--- src/rtl/div_pkg.sv ---
// rtl/div_pkg.sv - shared encodings, states and constants for the RV32M divide sequencer
package div_pkg;

  // funct3[1:0] encodings of the divide/remainder family
  localparam logic [1:0] DIV_OP_DIV  = 2'b00;
  localparam logic [1:0] DIV_OP_DIVU = 2'b01;
  localparam logic [1:0] DIV_OP_REM  = 2'b10;
  localparam logic [1:0] DIV_OP_REMU = 2'b11;

  // Sequencer states
  typedef logic [1:0] div_state_t;
  localparam div_state_t ST_IDLE  = 2'd0;
  localparam div_state_t ST_RUN   = 2'd1;
  localparam div_state_t ST_DRAIN = 2'd2;
  localparam div_state_t ST_DONE  = 2'd3;

  // RISC-V defined results for divide-by-zero and signed overflow
  localparam logic [31:0] DIV_ZERO_Q = 32'hFFFF_FFFF;
  localparam logic [31:0] INT_MIN    = 32'h8000_0000;

  // Two's-complement negate when neg is set, pass through otherwise
  function automatic logic [31:0] neg_if(input logic [31:0] v, input logic neg);
    return neg ? (~v + 32'd1) : v;
  endfunction

endpackage

--- src/rtl/div_special_case.sv ---
// rtl/div_special_case.sv - combinational detection of divide-by-zero and signed overflow
module div_special_case
  import div_pkg::*;
(
  input  logic [31:0] rs1,
  input  logic [31:0] rs2,
  input  logic        is_signed,
  output logic        is_special,
  output logic [31:0] special_q,
  output logic [31:0] special_r
);

  // Divide-by-zero takes priority; overflow only exists for signed ops
  always_comb begin
    is_special = 1'b0;
    special_q  = 32'd0;
    special_r  = 32'd0;
    if (rs2 == 32'd0) begin
      is_special = 1'b1;
      special_q  = DIV_ZERO_Q;
      special_r  = rs1;
    end else if (is_signed && (rs1 == INT_MIN) && (rs2 == 32'hFFFF_FFFF)) begin
      is_special = 1'b1;
      special_q  = INT_MIN;
      special_r  = 32'd0;
    end
  end

endmodule

--- src/rtl/div_sequencer.sv ---
// rtl/div_sequencer.sv - request sequencing, sign handling and result cache around the divider core
module div_sequencer
  import div_pkg::*;
#(
  parameter int TAG_W    = 5,
  parameter bit CACHE_EN = 1'b1
) (
  input  logic             clk,
  input  logic             rst,
  input  logic             flush,
  input  logic             req_valid,
  output logic             req_ready,
  input  logic [1:0]       req_op,
  input  logic [31:0]      req_rs1,
  input  logic [31:0]      req_rs2,
  input  logic [TAG_W-1:0] req_tag,
  output logic             resp_valid,
  input  logic             resp_ready,
  output logic [31:0]      resp_data,
  output logic [TAG_W-1:0] resp_tag,
  output logic             core_start,
  output logic [31:0]      core_dividend,
  output logic [31:0]      core_divisor,
  input  logic             core_done,
  input  logic [31:0]      core_quotient,
  input  logic [31:0]      core_remainder
);

  div_state_t       state;

  // Operation in flight on the core
  logic [1:0]       op_q;
  logic [TAG_W-1:0] tag_q;
  logic             neg_q_q;
  logic             neg_r_q;
  logic [31:0]      pend_rs1;
  logic [31:0]      pend_rs2;
  logic             pend_signed;

  // One-entry cache of the last core-computed pair
  logic             cache_valid;
  logic [31:0]      cache_rs1;
  logic [31:0]      cache_rs2;
  logic             cache_signed;
  logic [31:0]      cache_quot;
  logic [31:0]      cache_rem;

  logic             req_signed;
  logic             accept;
  logic             cache_hit;
  logic [31:0]      mag_rs1;
  logic [31:0]      mag_rs2;
  logic             is_special;
  logic [31:0]      special_q;
  logic [31:0]      special_r;
  logic [31:0]      corr_q;
  logic [31:0]      corr_r;

  assign req_ready  = (state == ST_IDLE) && !flush && !rst;
  assign accept     = req_valid && req_ready;
  assign req_signed = ~req_op[0];
  assign mag_rs1    = neg_if(req_rs1, req_signed & req_rs1[31]);
  assign mag_rs2    = neg_if(req_rs2, req_signed & req_rs2[31]);
  assign cache_hit  = CACHE_EN && cache_valid && (cache_rs1 == req_rs1) &&
                      (cache_rs2 == req_rs2) && (cache_signed == req_signed);
  assign corr_q     = neg_if(core_quotient, neg_q_q);
  assign corr_r     = neg_if(core_remainder, neg_r_q);

  div_special_case u_special (
    .rs1        (req_rs1),
    .rs2        (req_rs2),
    .is_signed  (req_signed),
    .is_special (is_special),
    .special_q  (special_q),
    .special_r  (special_r)
  );

  // Main control: accept, dispatch to core, complete, drain after flush
  always_ff @(posedge clk) begin
    if (rst) begin
      state         <= ST_IDLE;
      resp_valid    <= 1'b0;
      resp_data     <= 32'd0;
      resp_tag      <= '0;
      core_start    <= 1'b0;
      core_dividend <= 32'd0;
      core_divisor  <= 32'd0;
      cache_valid   <= 1'b0;
      cache_rs1     <= 32'd0;
      cache_rs2     <= 32'd0;
      cache_signed  <= 1'b0;
      cache_quot    <= 32'd0;
      cache_rem     <= 32'd0;
      op_q          <= 2'd0;
      tag_q         <= '0;
      neg_q_q       <= 1'b0;
      neg_r_q       <= 1'b0;
      pend_rs1      <= 32'd0;
      pend_rs2      <= 32'd0;
      pend_signed   <= 1'b0;
    end else begin
      core_start <= 1'b0;
      if (flush) begin
        cache_valid <= 1'b0;
      end
      case (state)
        ST_IDLE: begin
          if (accept) begin
            if (is_special) begin
              resp_data  <= req_op[1] ? special_r : special_q;
              resp_tag   <= req_tag;
              resp_valid <= 1'b1;
              state      <= ST_DONE;
            end else if (cache_hit) begin
              resp_data  <= req_op[1] ? cache_rem : cache_quot;
              resp_tag   <= req_tag;
              resp_valid <= 1'b1;
              state      <= ST_DONE;
            end else begin
              op_q          <= req_op;
              tag_q         <= req_tag;
              neg_q_q       <= req_signed & (req_rs1[31] ^ req_rs2[31]);
              neg_r_q       <= req_signed & req_rs1[31];
              pend_rs1      <= req_rs1;
              pend_rs2      <= req_rs2;
              pend_signed   <= req_signed;
              core_dividend <= mag_rs1;
              core_divisor  <= mag_rs2;
              core_start    <= 1'b1;
              state         <= ST_RUN;
            end
          end
        end
        ST_RUN: begin
          if (core_done) begin
            if (flush) begin
              state <= ST_IDLE;
            end else begin
              resp_data    <= op_q[1] ? corr_r : corr_q;
              resp_tag     <= tag_q;
              resp_valid   <= 1'b1;
              cache_valid  <= 1'b1;
              cache_rs1    <= pend_rs1;
              cache_rs2    <= pend_rs2;
              cache_signed <= pend_signed;
              cache_quot   <= corr_q;
              cache_rem    <= corr_r;
              state        <= ST_DONE;
            end
          end else if (flush) begin
            state <= ST_DRAIN;
          end
        end
        ST_DRAIN: begin
          // The outstanding core op ends here; its result is discarded
          if (core_done) begin
            state <= ST_IDLE;
          end
        end
        ST_DONE: begin
          if (flush || resp_ready) begin
            resp_valid <= 1'b0;
            state      <= ST_IDLE;
          end
        end
        default: state <= ST_IDLE;
      endcase
    end
  end

endmodule

--- config.mk ---
export PLATFORM = ihp-sg13g2
export DESIGN_NAME = div_sequencer
export DESIGN_NICKNAME = d
export VERILOG_FILES = /design/src/rtl/div_pkg.sv /design/src/rtl/div_special_case.sv /design/src/rtl/div_sequencer.sv
export SDC_FILE = /design/constraint.sdc
export NUM_CORES = 1
export LEC_CHECK = 0
export BUFFER_PORTS_ARGS = -buffer_cell sg13g2_buf_2
export CAP_MARGIN = 20
export CORE_MARGIN = 30
export CORE_UTILIZATION = 51
export DETAILED_ROUTE_END_ITERATION = 16
export PLACE_DENSITY = 0.73
export SYNTH_ARGS = -nofsm -noshare
export SYNTH_HDL_FRONTEND = slang
export SYNTH_HIERARCHICAL = 1
export SYNTH_SLANG_ARGS = --single-unit
--- constraint.sdc ---
create_clock -name clk -period 3.9 [get_ports clk]
set_clock_uncertainty 0.1 [all_clocks]
set_input_delay 0.78 -clock clk [delete_from_list [all_inputs] [get_ports clk]]
set_output_delay 0.78 -clock clk [all_outputs]
set_load 0.02 [all_outputs]
==> run_results.csv, run 1 <==
group,metric,value,unit
hold_path,hold_path_class,"register to register",
timing,period_needed,3.33,ns
synth,ys.flop_type,"dfrbpq_1",
synth,synth_area,33500,µm²
drt,drc,0,
critical_path,endpoint_kind,"register",
die,std_cell_rows,67,
power_and_ir_drop,comb_power_share,0.075,
cts,cts_tree,"done",
timing,hold_violations,0,
die,die_w,316,µm
critical_path,crit_path_max_incr_delay,0.37,ns
placement,dpl.cell_count,2730,
global_route,grt_usage,0.108,
synth,ys.warnings.count,4,
die,start_util,0.517,
timing,rsz0062_at_grt,"no",
synth,synth_cell_types,37,
power_and_ir_drop,p_int,6.23,mW
drt,drt_iter0_markers,989,
cts,cts_hold_buf,0,
die,dieArea,100000,µm²
die,num_tap_cells,0,
die,ioPinCount,245,
global_route,grt_pass1_vias,17000,
critical_path,cp-start-kind,"input port",
cts,clockBufferDepth,3,
power_and_ir_drop,power.density,193,nW/µm²
cts,post-cts-setup-buffers,0,
drt,vias,16600,
cts,ctsRootBufferMaster,"buf_8",
critical_path,critPathKind,"input port to register",
placement,gp_congestion,0.602,
run,max_cap_viol_count,0,
synth,synth.largest_area_cell,"dfrbpq_1",
drt,detail-route-antenna-nets,0,
drt,drt_wl_total,84900,µm
synth,synth-compound-area-share,0.106,
cts,cts_made_buffers,48,
die,core_area,64800,µm²
critical_path,crit_path_frequent_cell,"buf_1",
die,die_h,316,µm
finish,num_antenna_cells,0,
timing,slew_headroom,0.811,
outcome,status,"finished clean",
finish,fin_cells,2780,
synth,synth.avg_cell_area,14.9,µm²
synth,ys_seq_elements,306,
timing,worstMarginPinSlew,0.475,ns
critical_path,cp_num_buf_inv,6,
synth,synthSimpleGateAreaFrac,0.263,
synth,synth_comb_area_leader,"simple AND/OR/NAND/NOR gates",
power_and_ir_drop,p_leak,1770,nW
synth,synth_xor_area_frac,0.0650,
timing,drv_fanout,0,
power_and_ir_drop,swShare,0.177,
finish,syn2layout_area_growth,17.1,%
critical_path,cp_max_fo,8,
global_route,grt_max_degree,9,
drt,dr.pass1.iters,5,
power_and_ir_drop,peakVddDrop,4.87,mV
cts,insertion_delay,0.32,ns
finish,drive_above_1_share,0.115,
critical_path,required,3.98,ns
finish,layout.nets,2921,
timing,drv_slew,0,
synth,synthMuxAreaShare,0.0424,
cts,cts_sinks,306,
timing,finalCritPeriodShare,0.854,
timing,max_freq,300,MHz
drt,detail_route.vias_per_cell,5.97,
timing,finalSetupViolCount,0,
global_route,overflow,0,
synth,synth_top_cell_area_share,0.448,
synth,ys_seq_area_frac,0.448,
synth,syn-instance-count,2245,
placement,hpwlAfterDp,69500,µm
cts,cts_resized,0,
finish,layout_common_cells,"349 x nand2_1, 319 x nor2_1, 306 x dfrbpq_1, 306 x tiehi, 258 x a21oi_1",
critical_path,arrival,3.41,ns
placement,io_buffers,244,
power_and_ir_drop,power_frac_seq,0.577,
drt,wl_per_cell,30.5,µm
critical_path,crit_chain,"buf_2, inv_1, nor4_1, nand4_1, nor4_1, a21o_1, nor2b_1, and2_1, o21ai_1, buf_1, buf_1, buf_1, buf_1, nand2_1, a21oi_1",
global_route,antenna_found_initial,0,
critical_path,path_delay_family,"simple AND/OR/NAND/NOR gates",
global_route,grt_pass1_wl,125000,µm
finish,layout_commonest_cell,"nand2_1",
timing,fin_tns_setup,0,ns
cts,cts_max_level,3,
cts,path_clk_slew,0.03,ns
critical_path,crit_slowest_cell,"nor4_1",
synth,synth.area.top_cells,"dfrbpq_1 45%, nand2_1 7.6%, a21oi_1 7.0%",
power_and_ir_drop,power_switching,1.34,mW
power_and_ir_drop,p_clk_frac,0.348,
==> per-layer routing <==
layer   share of wire  wire length (µm)  GRT usage
Metal5        0.00047                40          0
Metal4          0.047              4000    0.00597
Metal3           0.48             40700      0.188
Metal2           0.47             40100      0.246
==> metrics by stage <==
stage | util | total power, mW | area [µm²] | hold WS, ns | setup slack [ns]
finish | 0.605 | 7.58 | 39200 | 0.191 | 0.571
CTS | 0.605 | 7.57 | 39200 | 0.190 | 0.683
global route | 0.605 | 7.75 | 39200 | 0.202 | 0.428
global placement | 0.573 | 4.95 | 37100 | 0.179 | 0.375
detailed placement | 0.573 | 4.96 | 37100 | 0.185 | 0.346
floorplan | - | 4.75 | 35700 | 0.173 | 1.10
==> cell type report <==
class,count,area [µm²]
fillers,3510,25600
flip-flops and latches,306,15000
clock buffers,50,2070
multi-input cells,1623,15900
tie cells,306,2220
repair buffers,459,3790
inverters,36,198
==> sequential cells by signal, indices dropped and copies added (netlist names), 2 cells and up <==
signal         count
core_divisor      32
pend_rs2          31
state              2
pend_rs1          31
cache_rs2         32
cache_rem         32
resp_data         32
cache_quot        32
tag_q              5
resp_tag           5
core_dividend     32
cache_rs1         32
==> power by group through the flow <==
| stage | Clock (mW) | Sequential (mW) | Combinational [mW] |
|---|---|---|---|
| after global routing | 2.76 | 4.37 | 0.621 |
| after floorplan | 0 | 4.42 | 0.338 |
| final | 2.64 | 4.37 | 0.568 |
| after CTS | 2.64 | 4.37 | 0.558 |
| after global placement | 0 | 4.40 | 0.548 |
| after detailed placement | 0 | 4.41 | 0.555 |
==> cells by family after synthesis <==
group / Yosys count
compound gates: 378
xor+xnor: 150
buf+inv: 315
flops: 306
mux: 43
other cells: 1
simple gates: 1052
==> cells in the mapped netlist, types with 11 or more instances <==
library cell	instances
o21ai_1	84
nand3_1	13
nor4_1	35
nand2b_1	42
mux2_1	11
or3_1	16
xor2_1	61
or2_1	16
dfrbpq_1	306
nor3_1	107
nand4_1	29
a22oi_1	17
a21oi_1	258
inv_1	35
nor2_1	319
or4_1	16
xnor2_1	89
mux4_1	32
nor2b_1	37
nand2_1	349
buf_4	16
buf_1	185
and2_1	41
buf_2	73
and3_1	14
==> worst paths after layout <==
check	startpoint	endpoint	slack (ns)	depth (start not counted)
worst max-delay path	req_rs2[19]	pend_rs1[2]	0.57	15
worst min register to register	pend_rs1[5]	cache_rs1[5]	0.19	2
worst max register to register	cache_rs1[23]	pend_rs1[2]	1.26	11
worst min-delay path	pend_rs1[5]	cache_rs1[5]	0.19	2
==> tightest hold or removal path: cells and delay by family (launching register included) <==
family | cells | cell delay [ns]
flops | 1 | 0.17
compound gates | 1 | 0.05
simple gates | 1 | 0.03
No activity file was read; power rests on OpenSTA's default activity.
==> run 2: changes to the inputs <==
--- a/config.mk
+++ b/config.mk
@@ -10,6 +10,7 @@
 export CORE_MARGIN = 30
 export CORE_UTILIZATION = 51
 export DETAILED_ROUTE_END_ITERATION = 16
+export GPL_ROUTABILITY_DRIVEN = 0
 export PLACE_DENSITY = 0.73
 export SYNTH_ARGS = -nofsm -noshare
 export SYNTH_HDL_FRONTEND = slang
==> constraint.sdc (replaced) <==
create_clock -name clk -period 3.5 [get_ports clk]
set_clock_uncertainty 0.1 [all_clocks]
set_input_delay 0.7 -clock clk [delete_from_list [all_inputs] [get_ports clk]]
set_output_delay 0.7 -clock clk [all_outputs]
set_load 0.02 [all_outputs]
==> run_results.csv, run 2 (synthesis gave the netlist of run 1 again) <==
group,metric,value,unit
hold_path,min-delay-start,"pend_rs1[6]",
timing,rsz0062_at_grt,"no",
drt,detail-route-antenna-nets,0,
cts,cts_sinks,306,
global_route,antenna_found_initial,0,
finish,layout_common_cells,"349 x nand2_1, 319 x nor2_1, 306 x dfrbpq_1, 306 x tiehi, 258 x a21oi_1",
power_and_ir_drop,p_clk_frac,0.348,
cts,cts_hold_buf,0,
timing,setup_slack,0.487,ns
timing,hold_violations,0,
timing,finalSetupViolCount,0,
finish,layout.nets,2927,
critical_path,ff2ff_path_depth,9,
cts,path_clk_slew,0.03,ns
critical_path,crit_path_max_incr_delay,0.37,ns
cts,insertion_delay,0.32,ns
critical_path,crit_chain,"buf_2, inv_1, nor4_1, nand4_1, nor4_1, a21o_1, buf_8, buf_1, mux4_1, nand2_1, o21ai_1, nor2_1, nor3_1",
timing,max_freq,332,MHz
placement,hpwlAfterDp,71800,µm
drt,wl_per_cell,31.5,µm
cts,cts_max_level,3,
cts,post-cts-setup-buffers,0,
cts,cts_made_buffers,48,
critical_path,cp-start-kind,"input port",
die,dieArea,100000,µm²
finish,fin_cells,2786,
power_and_ir_drop,peakVddDrop,14.7,mV
placement,dpl.cell_count,2736,
power_and_ir_drop,fin_total_pwr,8.45,mW
timing,worst_hold_slack,0.188,ns
die,std_cell_rows,67,
drt,vias,17000,
critical_path,cp_max_fo,8,
global_route,grt_pass1_vias,16900,
die,ioPinCount,245,
critical_path,path_delay_family,"simple AND/OR/NAND/NOR gates",
timing,drv_fanout,0,
global_route,overflow,0,
timing,fin_tns_setup,0,ns
die,start_util,0.517,
critical_path,arrival,3.10,ns
power_and_ir_drop,swShare,0.178,
critical_path,endpoint_kind,"register",
finish,layout_commonest_cell,"nand2_1",
power_and_ir_drop,power_switching,1.50,mW
critical_path,rr_startpoint,"cache_rs2[6]",
finish,num_antenna_cells,0,
timing,period_needed,3.01,ns
power_and_ir_drop,power_frac_seq,0.576,
placement,place_area,37200,µm²
drt,drt_wl_total,87900,µm
power_and_ir_drop,p_int,6.95,mW
drt,drc,0,
die,core_area,64800,µm²
drt,dr.pass1.iters,5,
global_route,grt_usage,0.112,
finish,syn2layout_area_growth,17.3,%
critical_path,crit_slowest_cell,"nor4_1",
hold_path,min_delay_path_depth,2,
global_route,grt_max_degree,9,
critical_path,cp_num_buf_inv,4,
drt,drt_iter0_markers,1014,
critical_path,crit_path_frequent_cell,"nor4_1",
drt,detail_route.vias_per_cell,6.10,
critical_path,rrSetupSlack,1.18,ns
hold_path,hold_end,"cache_rs1[6]",
power_and_ir_drop,p_leak,1770,nW
run,max_cap_viol_count,0,
die,die_h,316,µm
outcome,status,"finished clean",
timing,slew_headroom,0.778,
placement,place_ws,0.269,ns
timing,worstMarginPinSlew,0.556,ns
finish,fin_area,39300,µm²
hold_path,hold_path_class,"register to register",
critical_path,required,3.59,ns
global_route,grt_pass1_wl,127000,µm
cts,cts_resized,0,
die,num_tap_cells,0,
finish,utilization,0.607,
die,die_w,316,µm
finish,drive_above_1_share,0.115,
power_and_ir_drop,power.density,215,nW/µm²
cts,clockBufferDepth,3,
cts,ctsRootBufferMaster,"buf_8",
placement,io_buffers,244,
critical_path,critPathKind,"input port to register",
timing,finalCritPeriodShare,0.861,
timing,drv_slew,0,
power_and_ir_drop,comb_power_share,0.076,
cts,cts_tree,"done",
critical_path,worstReg2RegEnd,"core_dividend[20]",
[run 2: cell types whose count changed in the layout (fill, tap and decap cells not counted)]
cell | before | now
buf_1 | 208 | 214
buf_2 | 251 | 248
buf_8 | 9 | 12
[run 2: area by class of cell]
cell class              instances  area (µm²)
fillers                      3491       25500
multi-input cells            1623       15900
inverters                      36         198
repair buffers                465        3870
clock buffers                  50        2070
flip-flops and latches        306       15000
tie cells                     306        2220
[run 2: worst max-delay path by stage]
stage / slack (ns) / end / cells past startpoint / from
2_1_floorplan: 0.78 / resp_data[27] / 10 / req_rs2[29]
3_3_place_gp: 0.30 / resp_data[4] / 12 / req_rs2[29]
3_5_place_dp: 0.27 / resp_data[3] / 13 / req_rs2[19]
4_1_cts: 0.61 / resp_data[3] / 13 / req_rs2[19]
5_1_grt: 0.43 / resp_data[4] / 12 / req_rs2[19]
6_report: 0.49 / resp_data[3] / 13 / req_rs2[19]
[run 2: routing by layer]
metal	global-route usage	wire length, µm
Metal2	0.261	41900
Metal3	0.189	41600
Metal4	0.00417	4300
Metal5	0	34
[run 2: worst reg2reg max path: stages (launching register included)]
cell	delay, ns
dfrbpq_1	0.19
nand2b_1	0.11
nand4_1	0.25
nor4_1	0.21
nand4_1	0.25
o21ai_1	0.37
buf_1	0.25
buf_1	0.21
nor2_1	0.11
nor3_1	0.11
[run 2: power groups by stage]
stage / clock network (mW) / logic, mW / registers, mW
after floorplan: 0 / 0.376 / 4.92
after global placement: 0 / 0.615 / 4.91
after detailed placement: 0 / 0.624 / 4.91
after CTS: 2.94 / 0.628 / 4.87
after global routing: 3.06 / 0.698 / 4.87
final: 2.94 / 0.643 / 4.87
==> run 3: changes to the inputs <==
--- a/config.mk
+++ b/config.mk
@@ -8,10 +8,10 @@
 export BUFFER_PORTS_ARGS = -buffer_cell sg13g2_buf_2
 export CAP_MARGIN = 20
 export CORE_MARGIN = 30
-export CORE_UTILIZATION = 51
+export CORE_UTILIZATION = 59
 export DETAILED_ROUTE_END_ITERATION = 16
 export GPL_ROUTABILITY_DRIVEN = 0
-export PLACE_DENSITY = 0.73
+export PLACE_DENSITY = 0.82
 export SYNTH_ARGS = -nofsm -noshare
 export SYNTH_HDL_FRONTEND = slang
 export SYNTH_HIERARCHICAL = 1
==> run_results.csv, run 3 (synthesis gave the netlist of run 1 again) <==
group,metric,value,unit
global_route,antenna_found_initial,0,
timing,rsz0062_at_grt,"no",
critical_path,crit_slowest_cell,"nor4_1",
power_and_ir_drop,swShare,0.176,
finish,num_antenna_cells,0,
die,ioPinCount,245,
placement,dpl.cell_count,2742,
critical_path,crit_start,"req_rs2[0]",
finish,layout.nets,2933,
finish,layout_commonest_cell,"nand2_1",
cts,path_clk_slew,0.03,ns
drt,drt_wl_total,86700,µm
cts,ctsRootBufferMaster,"buf_8",
outcome,status,"finished clean",
timing,max_freq,334,MHz
die,dieArea,89000,µm²
power_and_ir_drop,power_switching,1.49,mW
timing,finalSetupViolCount,0,
critical_path,cp.depth,15,
critical_path,worstReg2RegEnd,"core_dividend[4]",
finish,fin_area,39400,µm²
critical_path,required,3.58,ns
placement,io_buffers,244,
timing,drv_fanout,0,
cts,cts_tree,"done",
global_route,overflow,0,
power_and_ir_drop,p_int,6.95,mW
finish,drive_above_1_share,0.117,
drt,detail_route.vias_per_cell,6.20,
hold_path,hold_path_class,"register to register",
critical_path,cp_num_buf_inv,6,
timing,hold_violations,0,
critical_path,crit_path_frequent_cell,"buf_1",
drt,detail-route-antenna-nets,0,
timing,drv_slew,0,
die,start_util,0.602,
critical_path,endpoint_kind,"register",
global_route,grt_max_degree,9,
critical_path,rrSetupSlack,1.15,ns
global_route,grt_pass1_vias,17300,
power_and_ir_drop,p_clk_frac,0.346,
cts,clockBufferDepth,3,
die,std_cell_rows,62,
power_and_ir_drop,fin_total_pwr,8.44,mW
die,core_area,55700,µm²
drt,wl_per_cell,31.1,µm
placement,place_ws,0.298,ns
placement,hpwlAfterDp,70500,µm
critical_path,path_delay_family,"simple AND/OR/NAND/NOR gates",
timing,finalCritPeriodShare,0.855,
drt,drt_iter0_markers,1287,
cts,cts_hold_buf,0,
run,max_cap_viol_count,0,
die,die_w,298,µm
power_and_ir_drop,power.density,214,nW/µm²
cts,cts_sinks,306,
drt,drc,0,
timing,setup_slack,0.509,ns
global_route,grt_usage,0.124,
timing,fin_tns_setup,0,ns
critical_path,critPathKind,"input port to register",
power_and_ir_drop,comb_power_share,0.077,
finish,layout_common_cells,"349 x nand2_1, 319 x nor2_1, 306 x dfrbpq_1, 306 x tiehi, 258 x a21oi_1",
critical_path,critPathCapture,"core_dividend[4]",
cts,cts_resized,0,
cts,cts_made_buffers,48,
cts,cts_max_level,3,
finish,fin_cells,2792,
power_and_ir_drop,power_frac_seq,0.577,
power_and_ir_drop,peakVddDrop,5.54,mV
timing,period_needed,2.99,ns
die,die_h,298,µm
drt,vias,17300,
drt,dr.pass1.iters,5,
critical_path,rr_startpoint,"cache_rs1[28]",
cts,post-cts-setup-buffers,0,
power_and_ir_drop,p_leak,1220,nW
finish,syn2layout_area_growth,17.5,%
critical_path,cp_max_fo,8,
critical_path,ff2ff_path_depth,12,
critical_path,cp-start-kind,"input port",
timing,worstMarginPinSlew,0.568,ns
critical_path,crit_path_max_incr_delay,0.51,ns
critical_path,arrival,3.07,ns
placement,place_area,37300,µm²
timing,slew_headroom,0.774,
die,num_tap_cells,0,
global_route,grt_pass1_wl,128000,µm
cts,insertion_delay,0.31,ns
critical_path,crit_chain,"buf_2, buf_1, nand4_1, nor4_1, a21o_1, nor2b_1, and2_1, o21ai_1, buf_8, buf_1, buf_1, buf_1, nor2_1, a21oi_1, nor2_1",
[run 3: worst register-to-register path, stage delays in order (launching register included)]
cell      delay, ns
dfrbpq_1       0.20
xnor2_1        0.20
nand4_1        0.21
nor4_1         0.16
nand4_1        0.25
o21ai_1        0.27
buf_8          0.15
buf_1          0.15
buf_1          0.17
buf_1          0.18
nor2_1         0.07
a21oi_1        0.09
nor2_1         0.05
[run 3: area by class of cell]
type | count | area [µm²]
inverters | 36 | 198
flip-flops and latches | 306 | 15000
repair buffers | 471 | 3940
multi-input cells | 1623 | 15900
clock buffers | 50 | 2070
fillers | 2639 | 16300
tie cells | 306 | 2220
[run 3: how the worst min path moves through the flow]
| stage | startpoint | endpoint | slack (ns) | cells after the start |
|---|---|---|---|---|
| after global placement | pend_rs2[23] | cache_rs2[23] | 0.18 | 2 |
| final | pend_rs2[18] | cache_rs2[18] | 0.19 | 2 |
| after global routing | pend_rs2[1] | cache_rs2[1] | 0.20 | 2 |
| after detailed placement | pend_rs2[18] | cache_rs2[18] | 0.18 | 2 |
| after CTS | pend_rs2[18] | cache_rs2[18] | 0.19 | 2 |
| after floorplan | pend_rs1[1] | cache_rs1[1] | 0.17 | 2 |
[run 3: power groups by stage]
stage | sequential [mW] | clock, mW | combinational, mW
3_5_place_dp | 4.91 | 0 | 0.624
6_report | 4.87 | 2.92 | 0.647
3_3_place_gp | 4.91 | 0 | 0.611
4_1_cts | 4.87 | 2.92 | 0.628
5_1_grt | 4.87 | 3.04 | 0.702
2_1_floorplan | 4.92 | 0 | 0.376
[run 3: stage by stage]
step	hold slack, ns	util
CTS	0.186	0.707
global placement	0.179	0.670
detailed placement	0.183	0.670
global route	0.201	0.707
finish	0.188	0.707
floorplan	0.173	-
[run 3: layer usage]
| layer | routed length, µm | track usage | part of all wire |
|---|---|---|---|
| Metal2 | 40700 | 0.291 | 0.47 |
| Metal4 | 5600 | 0.00644 | 0.065 |
| Metal5 | 236 | 0.000384 | 0.0027 |
| Metal3 | 40100 | 0.206 | 0.46 |
